<file path="src/rtl/parking_fee_calc_pkg.sv">
// Shared constants and FSM state type for the parking fee path.
// Timer width is common to the timer, capture and fee stages.
package parking_pkg;

    localparam int TIME_W = 11;

    localparam int FREE_TICKS_DEF = 15;
    localparam int UNIT_TICKS_DEF = 60;
    localparam int RATE_DEF       = 10;

    typedef enum logic [1:0] {
        IDLE,
        PREP,
        COUNT,
        DONE
    } fee_state_t;

endpackage

</file>
<file path="src/rtl/parking_fee_calc_if.sv">
// Exit-request / fee-result bundle between the exit controller
// and the fee calculator.
interface parking_fee_calc_if
    import parking_pkg::*;
#(
    parameter int TW = TIME_W,
    parameter int FW = 12
);

    logic          start;
    logic [TW-1:0] timer;
    logic [TW-1:0] entry_time;
    logic          busy;
    logic          done;
    logic [TW-1:0] duration;
    logic [FW-1:0] fee;

    modport master (
        output start, timer, entry_time,
        input  busy, done, duration, fee
    );

    modport slave (
        input  start, timer, entry_time,
        output busy, done, duration, fee
    );

endinterface

</file>
<file path="src/rtl/parking_fee_calc.sv">
// Exit fee calculator: elapsed time from entry stamp, then an
// iterative per-block fee accumulation with saturation.
module parking_fee_calc
    import parking_pkg::*;
#(
    parameter int FREE_TICKS = FREE_TICKS_DEF,
    parameter int UNIT_TICKS = UNIT_TICKS_DEF,
    parameter int RATE       = RATE_DEF,
    parameter int FEE_W      = 12,
    parameter int MAX_FEE    = 4095
) (
    input logic clk,
    input logic rst,
    parking_fee_calc_if.slave bus
);

    localparam logic [TIME_W-1:0] FREE_T = TIME_W'(FREE_TICKS);
    localparam logic [TIME_W-1:0] UNIT_T = TIME_W'(UNIT_TICKS);
    localparam logic [FEE_W:0]    RATE_X = (FEE_W+1)'(RATE);
    localparam logic [FEE_W:0]    MAX_X  = (FEE_W+1)'(MAX_FEE);

    fee_state_t        state;
    logic              busy_q;
    logic              done_q;
    logic [TIME_W-1:0] dur_q;
    logic [TIME_W-1:0] rem_q;
    logic [FEE_W-1:0]  fee_q;
    logic [FEE_W:0]    fee_sum;
    logic [FEE_W-1:0]  fee_next;

    // Next fee value: one extra bit so the add cannot wrap before the cap.
    always_comb begin
        fee_sum  = {1'b0, fee_q} + RATE_X;
        fee_next = (fee_sum > MAX_X) ? FEE_W'(MAX_FEE)
                                     : fee_sum[FEE_W-1:0];
    end

    // Control FSM with registered busy/done and result registers.
    always_ff @(posedge clk) begin
        if (rst) begin
            state  <= IDLE;
            busy_q <= 1'b0;
            done_q <= 1'b0;
            dur_q  <= '0;
            rem_q  <= '0;
            fee_q  <= '0;
        end else begin
            done_q <= 1'b0;
            unique case (state)
                IDLE: begin
                    if (bus.start) begin
                        dur_q  <= bus.timer - bus.entry_time;
                        fee_q  <= '0;
                        busy_q <= 1'b1;
                        state  <= PREP;
                    end
                end
                PREP: begin
                    if (dur_q <= FREE_T) begin
                        done_q <= 1'b1;
                        state  <= DONE;
                    end else begin
                        rem_q <= dur_q - FREE_T;
                        state <= COUNT;
                    end
                end
                COUNT: begin
                    fee_q <= fee_next;
                    if (rem_q <= UNIT_T) begin
                        done_q <= 1'b1;
                        state  <= DONE;
                    end else begin
                        rem_q <= rem_q - UNIT_T;
                    end
                end
                DONE: begin
                    busy_q <= 1'b0;
                    state  <= IDLE;
                end
            endcase
        end
    end

    assign bus.busy     = busy_q;
    assign bus.done     = done_q;
    assign bus.duration = dur_q;
    assign bus.fee      = fee_q;

endmodule

</file>
<file path="src/flat_wrapper.sv">
// flat-port wrapper written by rule: the top's interface ports become plain ports
module parking_fee_calc_flat import parking_pkg::*;
#(
    parameter int FREE_TICKS = FREE_TICKS_DEF,
    parameter int UNIT_TICKS = UNIT_TICKS_DEF,
    parameter int RATE       = RATE_DEF,
    parameter int FEE_W      = 12,
    parameter int MAX_FEE    = 4095
)
  (clk, rst, bus_start, bus_timer, bus_entry_time, bus_busy, bus_done, bus_duration, bus_fee);
  parking_fee_calc_if #(.TW(TIME_W), .FW(12)) bus_i ();
  input logic clk;
  input logic rst;
  input wire logic [$bits(bus_i.start)-1:0] bus_start;
  input wire logic [$bits(bus_i.timer)-1:0] bus_timer;
  input wire logic [$bits(bus_i.entry_time)-1:0] bus_entry_time;
  output wire logic [$bits(bus_i.busy)-1:0] bus_busy;
  output wire logic [$bits(bus_i.done)-1:0] bus_done;
  output wire logic [$bits(bus_i.duration)-1:0] bus_duration;
  output wire logic [$bits(bus_i.fee)-1:0] bus_fee;
  assign bus_i.start = bus_start;
  assign bus_i.timer = bus_timer;
  assign bus_i.entry_time = bus_entry_time;
  assign bus_busy = bus_i.busy;
  assign bus_done = bus_i.done;
  assign bus_duration = bus_i.duration;
  assign bus_fee = bus_i.fee;
  parking_fee_calc #(.FREE_TICKS(FREE_TICKS), .UNIT_TICKS(UNIT_TICKS), .RATE(RATE), .FEE_W(FEE_W), .MAX_FEE(MAX_FEE)) u_core (.clk(clk), .rst(rst), .bus(bus_i));
endmodule
</file>
<file path="config.mk">
export PLATFORM = ihp-sg13g2
export DESIGN_NAME = parking_fee_calc_flat
export DESIGN_NICKNAME = d
export VERILOG_FILES = /design/src/rtl/parking_fee_calc_pkg.sv /design/src/rtl/parking_fee_calc_if.sv /design/src/rtl/parking_fee_calc.sv /design/src/flat_wrapper.sv
export SDC_FILE = /design/constraint.sdc
export NUM_CORES = 1
export LEC_CHECK = 0
export BUFFER_PORTS_ARGS = -buffer_cell sg13g2_buf_2
export CAP_MARGIN = 20
export CORE_MARGIN = 35
export CORE_UTILIZATION = 40
export DETAILED_ROUTE_END_ITERATION = 10
export PLACE_DENSITY = 0.71
export SLEW_MARGIN = 20
export SYNTH_ARGS = -nofsm -noshare
export SYNTH_HDL_FRONTEND = slang
export SYNTH_SLANG_ARGS = --single-unit
export TNS_END_PERCENT = 1
</file>
<file path="constraint.sdc">
create_clock -name clk -period 2.4 [get_ports clk]
set_input_delay 0.12 -clock clk [delete_from_list [all_inputs] [get_ports clk]]
set_output_delay 0.12 -clock clk [all_outputs]
set_load 0.005 [all_outputs]
</file>
* Word-level counts from Yosys, hierarchy flattened *
Index checks and enable logic that the tools add are counted.

word-level totals
  flip-flop bits (word level) = 38
  bits in latches = 0
  memory bits (writable) = 0
  memory bits (read-only) = 0
  bits of input ports = 25
  output and inout port bits = 25
  memories kept = 0

cells by class
  add/subtract/negate cells = 4
  multiply operators = 0
  div/mod/pow operators = 0
  magnitude comparators = 3
  equal/unequal tests = 7
  shift operators = 0
  multiplexer cells = 15
  bitwise logic cells = 0
  reductions and logical operators = 9

operators by type and width
  cell                     count
  $mux W12                 2
  $pmux W12 S2             1
  $mux W11                 2
  $pmux W11 S2             1
  $add A12 B4 Y13 const B  1
  $gt A13 B12 Y1 const B   1
  $le A11 B4 Y1 const B    1
  $le A11 B6 Y1 const B    1
  $sub A11 B11 Y11         1
  $sub A11 B4 Y11 const B  1
  $sub A11 B6 Y11 const B  1
  $pmux W2 S4              1
  $reduce_and A2 Y1        4
  $ne A2 B2 Y1 const B     3
  $reduce_bool A2 Y1       3
  $eq A2 B2 Y1 const B     2
  $mux W1                  4
  $mux W2                  2
  $pmux W1 S2              2
  $reduce_and A3 Y1        1
  $eq A2 B1 Y1 const B     1
  $logic_not A2 Y1         1
  $ne A2 B1 Y1 const B     1

* Depth between registers and ports, before layout *
  depth in word-level cells = 4
  depth in mapped cells = 9

* Worst setup path after synthesis *
No wires, ideal clock.

  kind = register -> register
  from = reg u_core.fee_q[1] (netlist: u_core.bus.fee[1])
  to = reg u_core.fee_q[4] (netlist: u_core.bus.fee[4])
  library setup time = 127 ps
  arrival = 1136 ps
  data required time = 2273 ps
  path slack = 1137 ps
  cell stages (with the launch flop) = 10
  buffers on the path = 3
  clock period less this slack = 1263 ps
  cells stage by stage = dfrbpq_1 -> a21o_2 -> buf_8 -> nand4_1 -> buf_4 -> nor2_2 -> nand4_1 -> or2_1 -> buf_8 -> a21oi_2

on the way
  cells in the longest elaborated chain, start to end = 4

RTL lines
  item                    line                    source
  from (decl)             parking_fee_calc.sv:27  logic [FEE_W-1:0] fee_q;
  from (signal assigned)  parking_fee_calc.sv:68  fee_q <= fee_next;
  $add A12 B4 Y13 (*)     parking_fee_calc.sv:33  fee_sum = {1'b0, fee_q} + RATE_X;
  $gt A13 B12 Y1          parking_fee_calc.sv:34  fee_next = (fee_sum > MAX_X) ? FEE_W'(MAX_FEE)
  $mux W12 (*)            parking_fee_calc.sv:34
  $pmux W12 S2 (*)        parking_fee_calc.sv:49  unique case (state)

Mark *: on every way between the ends. The rest lies on a longest branch, timed or not.
A chain may end at the register's enable or synchronous reset.

* Worst setup path after layout *
  from = reg u_core.fee_q[1] (netlist: u_core.bus.fee[1])
  to = reg u_core.fee_q[6] (netlist: u_core.bus.fee[6])

Same word-level chain as after synthesis.

==> flow_metrics.env <==
export IMPL_vias_per_cell=6.10
export IMPL_relSlewSlack_pct=84.6
export IMPL_slew_violations=0
export IMPL_synth_xor_area_share_pct=5.71
export IMPL_ys_types=35
export IMPL_die_area_mm2=0.0334
export IMPL_dp_slack_ps=710
export IMPL_drive_gt1_share_pct=15.7
export IMPL_vias=2842
export IMPL_p_leak_nw=414
export IMPL_placed_area_mm2=0.00575
export IMPL_finalHoldViolCount=0
export IMPL_cts_htree_levels=3
export IMPL_avgSynthCellArea_um2=13.9
export IMPL_critPathCaptureType="register"
export IMPL_min_period_ps=1710
export IMPL_crit_arrival_ps=1810
export IMPL_yosysTopAreaCell="dfrbpq_1"
export IMPL_final_cell_mix="buf_2, a21oi_1, dfrbpq_1, tiehi"
export IMPL_cts_root_buf="buf_4"
export IMPL_tap_cells=0
export IMPL_tritoncts="done"
export IMPL_ctsLongestPathBuffers=2
export IMPL_power_density_mw_per_mm2=304
export IMPL_netlist_area_mm2=0.00508
export IMPL_wl_um=11300
export IMPL_drv_cap=0
export IMPL_track_usage_pct=4.48
export IMPL_grt_start_max_net_pins=9
export IMPL_synth_comb_area_leader="simple AND/OR/NAND/NOR gates"
export IMPL_rsz0062_at_grt="no"
export IMPL_synth_area_leaders="dfrbpq_1, a21oi_1, o21ai_1"
export IMPL_post_cts_setup_buffer_count=0
export IMPL_cp_max_fo=7
export IMPL_setup_viol=0
export IMPL_syn_to_final_growth_pct=16.0
export IMPL_gp_congestion=0.505
export IMPL_rows=29
export IMPL_final_core_util_pct=47.9
export IMPL_drc_errors=0
export IMPL_dp_hpwl_um=9210
export IMPL_io_pins=50
export IMPL_globalRouteOverflowTotal=0
export IMPL_worstPathRequired_ps=2500
export IMPL_cts_sinks=38
export IMPL_critPathKind="register to register"
export IMPL_ctsResizeCount=0
export IMPL_final_common_cell="buf_2"
export IMPL_synthMuxAreaShare_pct=0.714
export IMPL_wl_per_cell_um=24.1
export IMPL_tightest_slew_ps=386
export IMPL_fmax_ghz=0.585
export IMPL_yosysSeqAreaShare_pct=36.6
export IMPL_tns_ps=0
export IMPL_clk_latency_ps=230
export IMPL_coreArea_mm2=0.0123
export IMPL_postSynthCellCount=367
export IMPL_status="complete, no violations"
export IMPL_die_w_um=183
export IMPL_yosys_area_share_simple_pct=30.6
export IMPL_ir_worst_vdd_mv=6.22
export IMPL_grt_pass1_wl_um=17300
export IMPL_yosysWarningCount=1
export IMPL_ys_ff_latch=38
export IMPL_clk_pin_slew_ps=40
export IMPL_final_area_mm2=0.00589
export IMPL_antenna_cells=0
export IMPL_finalNetCount=491
export IMPL_antenna_found_initial=0
export IMPL_final_cell_count_no_fill=466
export IMPL_drtIter0Drc=186
export IMPL_worst_slack_ps=691
export IMPL_min_period_over_period_pct=71.2
export IMPL_grt_pass1_vias=2792
export IMPL_synth_compound_area_share_pct=21.3
export IMPL_hp_class="input pin to register"
export IMPL_clock_skew_ps=4.61
export IMPL_placed_cells=455
export IMPL_die_y_um=183
export IMPL_drv_fanout=0
export IMPL_synthDominantCellAreaShare_pct=36.6
export IMPL_fillers=790
export IMPL_cts_buffers=9
export IMPL_portBuffers=49
export IMPL_postCtsHoldBufs=0
export IMPL_postRouteAntennaNets=0
export IMPL_start_kind="register"
export IMPL_start_util_pct=41.3
export IMPL_firstDrtPassIters=4
## flip-flops by register name (all words and copies together), names as in the netlist
register / count
u_core.state: 2
u_core.bus.duration: 11
u_core.bus.busy: 1
u_core.rem_q: 11
u_core.bus.fee: 12
u_core.bus.done: 1
## Yosys cell counts, drive strengths merged
library cell	count
buf	12
and4	3
nand3b	9
mux2	2
nand2	30
o21ai	29
nor3	21
or2	4
a21o	10
a21oi	55
nand4	13
and3	2
a22oi	4
nor2b	14
or4	1
or3	1
tiehi	1
and2	8
dfrbpq	38
nand2b	16
a221oi	6
xor2	5
nor2	30
inv	20
nand3	11
xnor2	15
nor4	7
## final timing paths
| check | startpoint | to | slack [ps] | depth (start not counted) |
|---|---|---|---|---|
| worst max-delay path | u_core.bus.fee[1] | u_core.bus.fee[6] | 690 | 7 |
| worst min-delay path | rst | u_core.bus.duration[9] | 100 | 3 |
| worst max register to register | u_core.bus.fee[1] | u_core.bus.fee[6] | 690 | 7 |
| worst min register to register | u_core.rem_q[9] | u_core.rem_q[9] | 310 | 2 |
## per-stage QoR
step                      power [mW]  hold WS (ps)
after floorplan                 1.37           272
after global placement          1.50           298
after detailed placement        1.52           302
after CTS                       1.80          88.4
after global routing            1.89          95.1
final                           1.79          97.7
## kinds of logic (layout without fill, tap and decap cells)
| kind of cell | count (synthesis) | after routing |
|---|---|---|
| mux | 2 | 2 |
| buf+inv | 32 | 94 |
| compound gates | 104 | 104 |
| xor+xnor | 20 | 20 |
| simple gates | 170 | 170 |
| other cells | 1 | 38 |
| flops | 38 | 38 |
## power by group
group          switching, mW  internal, mW
Clock                  0.142         0.140
Combinational          0.287         0.191
Sequential            0.0580         0.974
## layer usage
metal / track usage, % / vias up / wire (um)
Metal5: 0 / - / 0
Metal4: 0.0260 / 0 / 354
Metal3: 7.07 / 61 / 4940
Metal2: 11.3 / 1292 / 5960
Metal1: - / 1489 / -
## worst max-delay path: stages (launching register included)
cell and delay [ps]:
dfrbpq_1 240, a21o_2 180, nand4_1 360, nor2_2 120
nand4_1 200, or2_1 200, buf_1 200, a21oi_2 90
## layout make-up
class,instances,area [um2],share of cell area [%]
flip-flops and latches,38,1860,31.6
inverters,20,109,1.85
clock buffers,9,131,2.22
multi-input cells,296,2960,50.2
repair buffers,63,546,9.26
clock inverters,2,10.9,0.185
tie cells,38,276,4.68
No activity file was read; power rests on OpenSTA's default activity.
